File: src/rtl/mano_loader.sv
// Program-load front end for the Mano CPU: decodes A5-framed address/word streams onto the CPU
// load port and releases execution on a 5A byte. Define LOADER_CHECKSUM_EN for per-frame checksum.
module mano_loader #(
    parameter logic [11:0] MEM_TOP = 12'hFE1
) (
    input  logic        clk,
    input  logic        rst,
    input  logic [7:0]  rx_data,
    input  logic        rx_valid,
    output logic        rx_ready,
    output logic        run_code,
    output logic [11:0] address,
    output logic [15:0] code,
    output logic        busy,
    output logic        err,
    output logic [12:0] words_loaded
);

    localparam logic [2:0] StIdle   = 3'd0;
    localparam logic [2:0] StAddrHi = 3'd1;
    localparam logic [2:0] StAddrLo = 3'd2;
    localparam logic [2:0] StCount  = 3'd3;
    localparam logic [2:0] StDataHi = 3'd4;
    localparam logic [2:0] StDataLo = 3'd5;
`ifdef LOADER_CHECKSUM_EN
    localparam logic [2:0] StCsum   = 3'd6;
`endif
    localparam logic [2:0] StRun    = 3'd7;

    localparam logic [7:0]  FrameStart = 8'hA5;
    localparam logic [7:0]  RunStart   = 8'h5A;
    localparam logic [12:0] WordsMax   = 13'h1FFF;

    logic [2:0]  state_q, state_d;
    logic [11:0] tgt_q, tgt_d;          // next target address inside a frame
    logic [8:0]  cnt_q, cnt_d;          // words remaining, 256 encoded as 9'd256
    logic [7:0]  hi_q, hi_d;
    logic [11:0] address_q, address_d;
    logic [15:0] code_q, code_d;
    logic        err_q, err_d;
    logic [12:0] words_q, words_d;
    logic        accept;
    logic [2:0]  frame_end_st;

`ifdef LOADER_CHECKSUM_EN
    logic [7:0]  csum_q, csum_d;
    logic [7:0]  csum_next;

    assign csum_next    = csum_q + rx_data;
    assign frame_end_st = StCsum;
`else
    assign frame_end_st = StIdle;
`endif

    assign rx_ready     = (state_q != StRun);
    assign run_code     = (state_q == StRun);
    assign busy         = (state_q != StIdle) && (state_q != StRun);
    assign err          = err_q;
    assign address      = address_q;
    assign code         = code_q;
    assign words_loaded = words_q;
    assign accept       = rx_valid && rx_ready;

    always_comb begin
        state_d   = state_q;
        tgt_d     = tgt_q;
        cnt_d     = cnt_q;
        hi_d      = hi_q;
        address_d = address_q;
        code_d    = code_q;
        err_d     = err_q;
        words_d   = words_q;
`ifdef LOADER_CHECKSUM_EN
        csum_d    = csum_q;
`endif
        if (accept) begin
            case (state_q)
                StIdle: begin
                    if (rx_data == FrameStart) begin
                        state_d = StAddrHi;
                    end else if (rx_data == RunStart) begin
                        state_d = StRun;
                    end else begin
                        err_d = 1'b1;
                    end
                end
                StAddrHi: begin
                    tgt_d[11:8] = rx_data[3:0];
`ifdef LOADER_CHECKSUM_EN
                    csum_d      = rx_data;
`endif
                    state_d     = StAddrLo;
                end
                StAddrLo: begin
                    tgt_d[7:0] = rx_data;
`ifdef LOADER_CHECKSUM_EN
                    csum_d     = csum_next;
`endif
                    state_d    = StCount;
                end
                StCount: begin
                    cnt_d   = (rx_data == 8'h00) ? 9'd256 : {1'b0, rx_data};
`ifdef LOADER_CHECKSUM_EN
                    csum_d  = csum_next;
`endif
                    state_d = StDataHi;
                end
                StDataHi: begin
                    hi_d    = rx_data;
`ifdef LOADER_CHECKSUM_EN
                    csum_d  = csum_next;
`endif
                    state_d = StDataLo;
                end
                StDataLo: begin
`ifdef LOADER_CHECKSUM_EN
                    csum_d = csum_next;
`endif
                    // Out-of-range words are dropped but the frame keeps consuming bytes.
                    if (tgt_q <= MEM_TOP) begin
                        address_d = tgt_q;
                        code_d    = {hi_q, rx_data};
                        if (words_q != WordsMax) begin
                            words_d = words_q + 13'd1;
                        end
                    end else begin
                        err_d = 1'b1;
                    end
                    tgt_d = tgt_q + 12'd1;
                    cnt_d = cnt_q - 9'd1;
                    if (cnt_q == 9'd1) begin
                        state_d = frame_end_st;
                    end else begin
                        state_d = StDataHi;
                    end
                end
`ifdef LOADER_CHECKSUM_EN
                StCsum: begin
                    if (csum_next != 8'h00) begin
                        err_d = 1'b1;
                    end
                    state_d = StIdle;
                end
`endif
                StRun: begin
                    state_d = StRun;
                end
                default: begin
                    state_d = StIdle;
                end
            endcase
        end
    end

    always_ff @(posedge clk) begin
        if (rst) begin
            state_q   <= StIdle;
            tgt_q     <= 12'h000;
            cnt_q     <= 9'd0;
            hi_q      <= 8'h00;
            address_q <= 12'h000;
            code_q    <= 16'h0000;
            err_q     <= 1'b0;
            words_q   <= 13'd0;
`ifdef LOADER_CHECKSUM_EN
            csum_q    <= 8'h00;
`endif
        end else begin
            state_q   <= state_d;
            tgt_q     <= tgt_d;
            cnt_q     <= cnt_d;
            hi_q      <= hi_d;
            address_q <= address_d;
            code_q    <= code_d;
            err_q     <= err_d;
            words_q   <= words_d;
`ifdef LOADER_CHECKSUM_EN
            csum_q    <= csum_d;
`endif
        end
    end

endmodule

File: config.mk
export PLATFORM = ihp-sg13g2
export DESIGN_NAME = mano_loader
export DESIGN_NICKNAME = d
export VERILOG_FILES = /design/src/rtl/mano_loader.sv
export SDC_FILE = /design/constraint.sdc
export NUM_CORES = 1
export LEC_CHECK = 0
export CAP_MARGIN = 20
export CORE_MARGIN = 20
export CORE_UTILIZATION = 30
export DETAILED_ROUTE_END_ITERATION = 12
export DONT_BUFFER_PORTS = 1
export PLACE_DENSITY = 0.45
export SLEW_MARGIN = 20
export SYNTH_ARGS = -nofsm -noshare
export SYNTH_HDL_FRONTEND = slang
export SYNTH_SLANG_ARGS = --single-unit
File: constraint.sdc
create_clock -name clk -period 2.7 [get_ports clk]
set_clock_uncertainty 0.05 [all_clocks]
set_input_delay 0.54 -clock clk [delete_from_list [all_inputs] [get_ports clk]]
set_output_delay 0.54 -clock clk [all_outputs]
set_load 0.02 [all_outputs]
==> summary.md, run 1 <==
| Metric | Value |
|---|---|
| Status | finished with violations |
| Failing checks | max-fanout violations |
| Hold Path Sink | code[14]$_SDFFE_PP0P_ |
| R2R cell count | 8 |
| Switching Fraction | 18.8% |
| # rows | 41 |
| Placer Congestion | 0.481 |
| Leakage | approximately 1000 nW |
| Seq/Total Area, Yosys | 47.3% |
| Initial antenna violation count | 0 |
| Metal2 Routed Length | 7.57 mm |
| Pin count of the biggest net entering global routing | 75 |
| Clock root cell | buf_8 |
| Max Root-Sink Buffers | 2 |
| Post-synth top area cell | dfrbpq_1 |
| Mean Syn Cell Area | 16.0 um2 |
| Top cell type's share of synthesized area | 47.3% |
| Initial DRC count | 157 |
| Vias in the first global route | 3377 |
| Crit path arrival time | 2.03 ns |
| Overflow after GRT | 0 |
| Top cells by area, synth | dfrbpq_1 47%, nand2_1 6.1%, a21oi_1 5.9% |
| Clock Sinks | 74 |
| DIE WIDTH | approximately 200 um |
| Final Max Tran Viols | 0 |
| Psw | about 0.00060 W |
| P&R area growth vs syn | 12.9% |
| Setup CP Type | reg -> reg |
| Post-Syn Instances | 480 |
| Clock Latency Late Sink | ~0.30 ns |
| RR Endpoint | code[2]$_SDFFE_PP0P_ |
| CTS tree | done |
| Period utilization | 70.5% |
| Measured slew at the worst slew-check pin | 0.411 ns |
| Proportion of layout cells with a drive suffix above 1 | 11.6% |
| Vias/cell | 6.04 |
| Fin cells | 558 |
| Hold path startpoint | hi_q[6]$_SDFFE_PP0P_ |
| Final TNS setup | 0 ns |
| Total GRT Usage | ~5.2% |
| Slew headroom | around 84% |
| Die area | 0.0399 mm2 |
| RSZ-0062 raised after global routing | no |
| Flop pwr share | 51.0% |
| Post CTS Setup Buffer Count | 0 |
| # DRC | 0 |
| Die Height | between 150 and 200 um |
| Worst EP required | 2.83 ns |
| Count of cell types in the netlist | 37 |
| I/O pin cnt | 56 |
| Gate power share | 9.0% |
| Antenna Cells | 0 |
| Number of H-tree levels | 4 |
| WL Metal3 | 7.33 mm |
| Max Freq | ~530 MHz |
| Reg-to-Reg Start | state_q[2]$_SDFFE_PP0P_ |
| Number of gates resized after CTS | 0 |
| Main synth FF type | dfrbpq_1 |
| Critical Path Fanout Max | 8 |
| Final Power | 0.00318 W |
| Routed wl Metal4 | 283 um |
| Number of port buffers | 0 |
| Fin. Hold Viols | 0 |
| Most frequent cells in the layout | 74 x dfrbpq_1, 74 x tiehi, 64 x nand2_1, 50 x a21oi_1, 37 x nor2_1 |
| Starting Density | 31.0% |
| Cts hold-fix bufs | 0 |
| First-pass GRT wire length | 22.9 mm |
| Min Tclk post-route | 1.90 ns |
| Reg2Reg Setup Slack | between 0.7 and 0.8 ns |
| VDD IR-drop max | roughly 8.7 mV |
| Ys Warns | 1 |
| Max_cap viols | 0 |
| Number of buffers created by CTS | 17 |
| Well-tap cell count | 0 |
| CP Capture Type | register |
| Final setup fails | 0 |
| Post-Place Cells | roughly 540 |
| Post-synthesis instance area | 0.00766 mm2 |
| Final WL | 15.2 mm |
| Hold Path Depth | 2 |
| DR vias | 3373 |
| Drt first pass iters | 4 |
| Clock network fraction of total power | about 40% |
| Nets@finish | 565 |
| Post-DRT Antenna Nets | 0 |
| Max-fanout violation count | 1 |
| WL per Instance | 27.2 um |
| Core Area | 0.0247 mm2 |
| Reg clk slew, reported paths | 0.03 ns |
| HP Class | reg -> reg |
| Cell Int Power | 0.00258 W |
| Seq cells post-synth | 74 |
| Detailed placer's ending HPWL | 11.2 mm |
| Element type at the critical path start | register |
| Pwr dens | 368 mW/mm2 |
==> Yosys cell counts, types with 5 or more instances <==
library cell and n:
or2_1 5, nand2_1 64, nor4_1 13, dfrbpq_1 74, or3_1 5, nor2_1 37
inv_1 12, nor3_1 13, a21oi_2 20, and2_1 7, nand4_1 7, buf_2 9
nand3_1 17, o21ai_1 22, xnor2_1 10, a22oi_1 6, nand2_2 20, nor4_2 5
a21o_1 7, buf_4 5, nand2b_1 16, a21oi_1 50, buf_1 23
==> power groups by stage <==
stage | registers, W | logic [W] | clock network (W)
floorplan | 0.00161 | 0.000285 | 0
global placement | 0.00163 | 0.000290 | 0
detailed placement | 0.00163 | 0.000286 | 0
CTS | 0.00162 | 0.000287 | 0.00131
global route | 0.00163 | 0.000319 | 0.00135
finish | 0.00162 | 0.000286 | 0.00127
==> worst max-delay path by stage <==
stage / cells past startpoint / from / slack (ns) / to
finish: 8 / state_q[2]$_SDFFE_PP0P_ / 0.80 / code[2]$_SDFFE_PP0P_
floorplan: 6 / rx_data[0] / 1.27 / state_q[0]$_SDFFE_PP0P_
global placement: 8 / rx_valid / 0.81 / code[6]$_SDFFE_PP0P_
detailed placement: 8 / rx_valid / 0.71 / code[2]$_SDFFE_PP0P_
global route: 8 / state_q[2]$_SDFFE_PP0P_ / 0.60 / code[3]$_SDFFE_PP0P_
CTS: 7 / tgt_q[9]$_SDFFE_PP0P_ / 0.77 / code[2]$_SDFFE_PP0P_
==> logic make-up after synthesis <==
kind of cell           after synthesis  share of synthesized area [%]
multiplexers                         2                          0.474
AND/OR/NAND/NOR                    227                           27.3
other                                1                         0.0947
buffers and inverters               55                           7.46
AO/OA/AOI/OAI                      109                           15.1
XOR/XNOR                            12                           2.27
flip-flops                          74                           47.3
==> registers in the layout (all words and copies together) (netlist names) <==
name,count
tgt_q,12
cnt_q,9
state_q,3
hi_q,8
code,16
address,12
words_loaded,13
err,1
==> cell type report <==
cell class,count,area [um2]
Sequential cell,74,3630
Fill cell,1618,16100
Tie cell,74,537
Clock buffer,17,749
Clock inverter,6,32.7
Multi-Input combinational cell,350,3460
Inverter,12,65.3
Timing Repair Buffer,25,181
==> critical path, cell delays in order, from the launching register on <==
cell and delay (ns):
dfrbpq_1 0.26, nand3b_1 0.31, or2_1 0.25, buf_1 0.16, nor2_2 0.18, buf_1 0.20, buf_1 0.20, nand2_1 0.10
a21oi_2 0.07
==> per-stage QoR <==
step	hold WS, ns	worst slack, ns	instance area, um2	util (%)
global route	0.270	0.595	8650	35.0
finish	0.246	0.797	8650	35.0
global placement	0.244	0.811	7870	31.8
CTS	0.252	0.773	8650	35.0
detailed placement	0.244	0.713	7870	31.8
floorplan	0.224	1.27	8190	-
==> metal layers <==
metal,track usage (%),share of wire [%]
Metal5,0,0
Metal4,0,1.9
Metal2,12.1,50
Metal3,9.06,48
(Power assumes the default switching activity.)
==> inputs of run 2 (changes only) <==
==> constraint.sdc (replaced) <==
create_clock -name clk -period 1.9 [get_ports clk]
set_clock_uncertainty 0.05 [all_clocks]
set_input_delay 0.38 -clock clk [delete_from_list [all_inputs] [get_ports clk]]
set_output_delay 0.38 -clock clk [all_outputs]
set_load 0.02 [all_outputs]
==> summary.md, run 2 (synthesis gave the netlist of run 1 again) <==
| Metric | Value |
|---|---|
| Number of port buffers | 0 (unchanged) |
| Antenna Cells | 0 (unchanged) |
| Detailed placer's ending HPWL | 11.4 mm (was 11.2 mm) |
| Clock Sinks | 74 (unchanged) |
| Clock Latency Late Sink | 0.30 ns (about the same) |
| Placer Congestion | 0.483 (was 0.481) |
| WL per Instance | 27.0 um (was 27.2 um) |
| Starting Density | 31.0% (unchanged) |
| Pwr dens | 519 mW/mm2 (was 368 mW/mm2) |
| Vias in the first global route | 3472 (was 3377) |
| Cts hold-fix bufs | 0 (unchanged) |
| Reg clk slew, reported paths | 0.03 ns (about the same) |
| CP Capture Type | primary output (was register) |
| Fin. Hold Viols | 0 (unchanged) |
| Setup CP Type | reg -> out (was reg -> reg) |
| Final TNS setup | 0 ns (unchanged) |
| Drt first pass iters | 4 (unchanged) |
| Failing checks | max-fanout violations (unchanged) |
| Die area | 0.0399 mm2 (unchanged) |
| Measured slew at the worst slew-check pin | 0.402 ns (was 0.411 ns) |
| Psw | 0.000857 W (was 0.000597 W) |
| Min Tclk post-route | between 1.5 and 2 ns |
| Post-DRT Antenna Nets | 0 (unchanged) |
| Max-fanout violation count | 1 (unchanged) |
| Max_cap viols | 0 (unchanged) |
| Core Area | 0.0247 mm2 (unchanged) |
| Total GRT Usage | 5.34% (was 5.22%) |
| Critical Path Fanout Max | 8 (unchanged) |
| Reg2Reg Setup Slack | 0.34 ns (was 0.80 ns) |
| Leakage | 1030 nW (about the same) |
| Clock root cell | buf_8 (unchanged) |
| Pin count of the biggest net entering global routing | 75 (unchanged) |
| VDD IR-drop max | 3.87 mV (was 8.70 mV) |
| Max Root-Sink Buffers | 2 (unchanged) |
| RSZ-0062 raised after global routing | no (unchanged) |
| Switching Fraction | 18.9% (was 18.8%) |
| Initial DRC count | 115 (was 157) |
| Period utilization | around nine tenths |
| Post CTS Setup Buffer Count | 0 (unchanged) |
| Crit path arrival time | 1.25 ns (was 2.03 ns) |
| DIE WIDTH | 200 um (unchanged) |
| Proportion of layout cells with a drive suffix above 1 | 11.8% (was 11.6%) |
| Most frequent cells in the layout | 74 x dfrbpq_1, 74 x tiehi, 64 x nand2_1, 50 x a21oi_1, 37 x nor2_1 (unchanged) |
| CTS tree | done (unchanged) |
| Die Height | 200 um (unchanged) |
| I/O pin cnt | 56 (unchanged) |
| Final WL | 15.3 mm (was 15.2 mm) |
| Worst EP required | 1.47 ns (was 2.83 ns) |
| P&R area growth vs syn | 13.9% (was 12.9%) |
| Final Max Tran Viols | 0 (unchanged) |
| Number of gates resized after CTS | 0 (unchanged) |
| HP Class | in -> reg (was reg -> reg) |
| Slew headroom | 84.0% (was 83.6%) |
| Status | finished with violations (unchanged) |
| DR vias | 3337 (was 3373) |
| Final setup fails | 0 (unchanged) |
| Initial antenna violation count | 0 (unchanged) |
| Fin util | 35.3% (was 35.0%) |
| Flop pwr share | 51.0% (about the same) |
| Cell Int Power | 0.00367 W (was 0.00258 W) |
| # rows | 41 (unchanged) |
| Gate power share | 9.0% (about the same) |
| Nets@finish | 573 (was 565) |
| Clock network fraction of total power | 40.0% (about the same) |
| Number of H-tree levels | 4 (unchanged) |
| Overflow after GRT | 0 (unchanged) |
| Number of buffers created by CTS | 17 (unchanged) |
| First-pass GRT wire length | 23.5 mm (was 22.9 mm) |
| Element type at the critical path start | register (unchanged) |
| Well-tap cell count | 0 (unchanged) |
| Vias/cell | 5.90 (was 6.04) |
| # DRC | 0 (unchanged) |
| Max Freq | just under 600 MHz |
| Max FFs per register | 16 (unchanged) |
-- run 2: cell type report --
| cell class | count | area [um2] |
|---|---|---|
| clock inverters | 6 | 32.7 |
| inverters | 12 | 65.3 |
| fillers | 1622 | 16000 |
| flip-flops and latches | 74 | 3630 |
| repair buffers | 33 | 258 |
| tie cells | 74 | 537 |
| clock buffers | 17 | 749 |
| multi-input cells | 350 | 3460 |
-- run 2: final timing paths --
kind                            from                    end  cells past startpoint
max          state_q[0]$_SDFFE_PP0P_                   busy                      4
min                              rst  cnt_q[8]$_SDFFE_PP0P_                      1
max reg2reg  state_q[0]$_SDFFE_PP0P_  cnt_q[4]$_SDFFE_PP0P_                      9
min reg2reg     hi_q[6]$_SDFFE_PP0P_  code[14]$_SDFFE_PP0P_                      2
-- run 2: power by group through the flow --
stage | Sequential, W | Clock, W | Combinational [W]
CTS | 0.00231 | 0.00186 | 0.000410
floorplan | 0.00229 | 0 | 0.000405
detailed placement | 0.00233 | 0 | 0.000408
global placement | 0.00233 | 0 | 0.000409
finish | 0.00231 | 0.00181 | 0.000409
global route | 0.00232 | 0.00192 | 0.000459
-- run 2: layer usage --
| metal | vias to the layer above | track usage, % | wire length (um) |
|---|---|---|---|
| Metal5 | - | 0 | 0 |
| Metal2 | 1517 | 12.6 | 7980 |
| Metal3 | 21 | 9.12 | 7230 |
| Metal1 | 1799 | - | - |
| Metal4 | 0 | 0 | 96 |
-- run 2: worst max-delay path: stages (launching register included) --
cell and delay [ns]:
dfrbpq_1 0.27, buf_1 0.16, and3_1 0.22, inv_1 0.15, and2_1 0.15
-- run 2: per-stage QoR --
step                hold WS, ns  setup WS [ns]  area [um2]  power, W  std cells
floorplan                 0.224          0.627        8190   0.00269        553
global placement          0.243          0.383        7940   0.00274        543
detailed placement        0.246          0.369        7940   0.00274        543
CTS                       0.120          0.188        8720   0.00458        566
global route              0.115          0.117        8720   0.00471        566
finish                   0.0957          0.216        8720   0.00453        566
==> inputs of run 3 (changes only) <==
--- a/config.mk
+++ b/config.mk
@@ -8,9 +8,10 @@
 export CAP_MARGIN = 20
 export CORE_MARGIN = 20
 export CORE_UTILIZATION = 30
+export CTS_CLUSTER_SIZE = 8
 export DETAILED_ROUTE_END_ITERATION = 12
 export DONT_BUFFER_PORTS = 1
-export PLACE_DENSITY = 0.45
+export PLACE_DENSITY = 0.54
 export SLEW_MARGIN = 20
 export SYNTH_ARGS = -nofsm -noshare
 export SYNTH_HDL_FRONTEND = slang
==> summary.md, run 3 (synthesis gave the netlist of run 1 again) <==
| Metric | Value |
|---|---|
| Overflow after GRT | 0 (unchanged) |
| Hold Path Sink | err$_SDFFE_PP0P_ (was cnt_q[8]$_SDFFE_PP0P_) |
| Most frequent CP cell | buf_1 |
| Max-fanout violation count | 1 (unchanged) |
| Initial DRC count | 139 (was 115) |
| Metal2 GRT Util | 12.7% (was 12.6%) |
| DIE WIDTH | 200 um (unchanged) |
| VDD IR-drop max | 5.53 mV (was 3.87 mV) |
| Max Freq | 627 MHz (was 594 MHz) |
| Detailed placer's ending HPWL | 10.7 mm (was 11.4 mm) |
| Hold Path Depth | 1 (unchanged) |
| Min Tclk post-route | 1.60 ns (was 1.68 ns) |
| Starting Density | 31.0% (unchanged) |
| # DRC | 0 (unchanged) |
| Crit path cell chain | nand3b_1, or2_1, buf_1, buf_1, nor4_1, xnor2_1, nor2_1 (was buf_1, and3_1, inv_1, and2_1) |
| Crit path arrival time | 1.71 ns (was 1.25 ns) |
| Flop pwr share | 51.1% (was 51.0%) |
| HP Class | in -> reg (unchanged) |
| Reg clk slew, reported paths | 0.03 ns (about the same) |
| Post-DRT Antenna Nets | 0 (unchanged) |
| Element type at the critical path start | register (unchanged) |
| Number of port buffers | 0 (unchanged) |
| Measured slew at the worst slew-check pin | 0.380 ns (was 0.402 ns) |
| Die Height | 200 um (unchanged) |
| Antenna Cells | 0 (unchanged) |
| Leakage | 1030 nW (about the same) |
| Fin. Hold Viols | 0 (unchanged) |
| CTS tree | done (unchanged) |
| Crit-path leading delay family | simple AND/OR/NAND/NOR gates (unchanged) |
| Final Max Tran Viols | 0 (unchanged) |
| Reg2Reg Setup Slack | 0.30 ns (was 0.34 ns) |
| Total GRT Usage | 4.95% (was 5.34%) |
| Pwr dens | 519 mW/mm2 (about the same) |
| Nets@finish | 564 (was 573) |
| Clock network fraction of total power | 39.7% (was 40.0%) |
| Worst EP required | 2.02 ns (was 1.47 ns) |
| Final setup fails | 0 (unchanged) |
| Metal4 usage | 0% (unchanged) |
| Setup CP Type | reg -> reg (was reg -> out) |
| Final TNS setup | 0 ns (unchanged) |
| Most frequent cells in the layout | 74 x dfrbpq_1, 74 x tiehi, 64 x nand2_1, 50 x a21oi_1, 37 x nor2_1 (unchanged) |
| RR Endpoint | words_loaded[8]$_SDFFE_PP0P_ (was cnt_q[4]$_SDFFE_PP0P_) |
| Max_cap viols | 0 (unchanged) |
| Cts hold-fix bufs | 0 (unchanged) |
| Clock Sinks | 74 (unchanged) |
| DR vias | 3365 (was 3337) |
| Slew headroom | 84.9% (was 84.0%) |
| Initial antenna violation count | 0 (unchanged) |
| Psw | 0.000835 W (was 0.000857 W) |
| Slowest stage cell, crit path | dfrbpq_1 (unchanged) |
| Period utilization | 84.0% (was 88.7%) |
| Pin count of the biggest net entering global routing | 75 (unchanged) |
| Vias/cell | 6.04 (was 5.90) |
| CP Capture Type | register (was primary output) |
| Clock root cell | buf_8 (unchanged) |
| RSZ-0062 raised after global routing | no (unchanged) |
| Switching Fraction | 18.5% (was 18.9%) |
| Buffers and inverters on the worst path | 2 (unchanged) |
| Worst path max stage delay | 0.26 ns (was 0.27 ns) |
| R2R cell count | 7 (was 9) |
| Number of gates resized after CTS | 0 (unchanged) |
| Critical Path Fanout Max | 8 (unchanged) |
| Metal3 usage | 7.66% (was 9.12%) |
| Failing checks | max-fanout violations (unchanged) |
| Drt first pass iters | 4 (unchanged) |
| Clock Latency Late Sink | 0.29 ns (was 0.30 ns) |
| Placer Congestion | 0.453 (was 0.483) |
| Well-tap cell count | 0 (unchanged) |
| Number of H-tree levels | 4 (unchanged) |
| Fin util | 35.1% (was 35.3%) |
| Core Area | 0.0247 mm2 (unchanged) |
| Vias in the first global route | 3425 (was 3472) |
| Max Root-Sink Buffers | 2 (unchanged) |
| I/O pin cnt | 56 (unchanged) |
| Proportion of layout cells with a drive suffix above 1 | 12.4% (was 11.8%) |
| Final WL | 14.3 mm (was 15.3 mm) |
| Die area | 0.0399 mm2 (unchanged) |
| # rows | 41 (unchanged) |
| Fill cells | 1615 (was 1622) |
| Global route hottest layer | Metal2 (unchanged) |
| First-pass GRT wire length | 22.6 mm (was 23.5 mm) |
| Gate power share | 9.2% (was 9.0%) |
| Status | finished with violations (unchanged) |
| Post CTS Setup Buffer Count | 0 (unchanged) |
| Reg-to-Reg Start | state_q[2]$_SDFFE_PP0P_ (was state_q[0]$_SDFFE_PP0P_) |
| Max FFs per register | 16 (unchanged) |
| WL per Instance | 25.7 um (was 27.0 um) |
| Number of buffers created by CTS | 17 (unchanged) |
| Cell Int Power | 0.00367 W (about the same) |
| P&R area growth vs syn | 13.3% (was 13.9%) |
| Hold path startpoint | rst (unchanged) |
==> run 3: how the worst max path moves through the flow <==
stage | end | depth (start not counted) | start
after floorplan | state_q[0]$_SDFFE_PP0P_ | 6 | rx_data[0]
after global placement | words_loaded[8]$_SDFFE_PP0P_ | 7 | state_q[2]$_SDFFE_PP0P_
after detailed placement | words_loaded[8]$_SDFFE_PP0P_ | 7 | state_q[2]$_SDFFE_PP0P_
after CTS | words_loaded[8]$_SDFFE_PP0P_ | 7 | state_q[2]$_SDFFE_PP0P_
after global routing | words_loaded[5]$_SDFFE_PP0P_ | 7 | state_q[2]$_SDFFE_PP0P_
final | words_loaded[8]$_SDFFE_PP0P_ | 7 | state_q[2]$_SDFFE_PP0P_
==> run 3: routing by layer <==
| metal | wire [um] | vias up | share of wire, % |
|---|---|---|---|
| Metal5 | 0 | - | 0 |
| Metal4 | 195 | 0 | 1.4 |
| Metal3 | 6180 | 31 | 43 |
| Metal2 | 7960 | 1560 | 56 |
| Metal1 | - | 1774 | - |
==> run 3: power by group through the flow <==
stage	registers [W]	clock network [W]	logic [W]
floorplan	0.00229	0	0.000405
CTS	0.00230	0.00183	0.000413
global placement	0.00232	0	0.000409
detailed placement	0.00232	0	0.000412
finish	0.00230	0.00179	0.000414
global route	0.00231	0.00189	0.000465
==> run 3: through the flow <==
stage	instances	total power (W)	hold slack [ns]	area [um2]	setup slack, ns
3_5_place_dp	534	0.00273	0.249	7890	0.292
3_3_place_gp	534	0.00273	0.247	7890	0.293
4_1_cts	557	0.00455	0.106	8680	0.279
6_report	557	0.00451	0.106	8680	0.305
5_1_grt	557	0.00467	0.119	8680	0.140
2_1_floorplan	553	0.00269	0.224	8190	0.627
==> run 3: cell type report <==
type / instances / area [um2] / share of cell area [%]
flip-flops and latches: 74 / 3630 / 41.8
clock inverters: 6 / 32.7 / 0.376
clock buffers: 17 / 749 / 8.64
inverters: 12 / 65.3 / 0.753
tie cells: 74 / 537 / 6.19
repair buffers: 24 / 210 / 2.43
multi-input cells: 350 / 3460 / 39.8
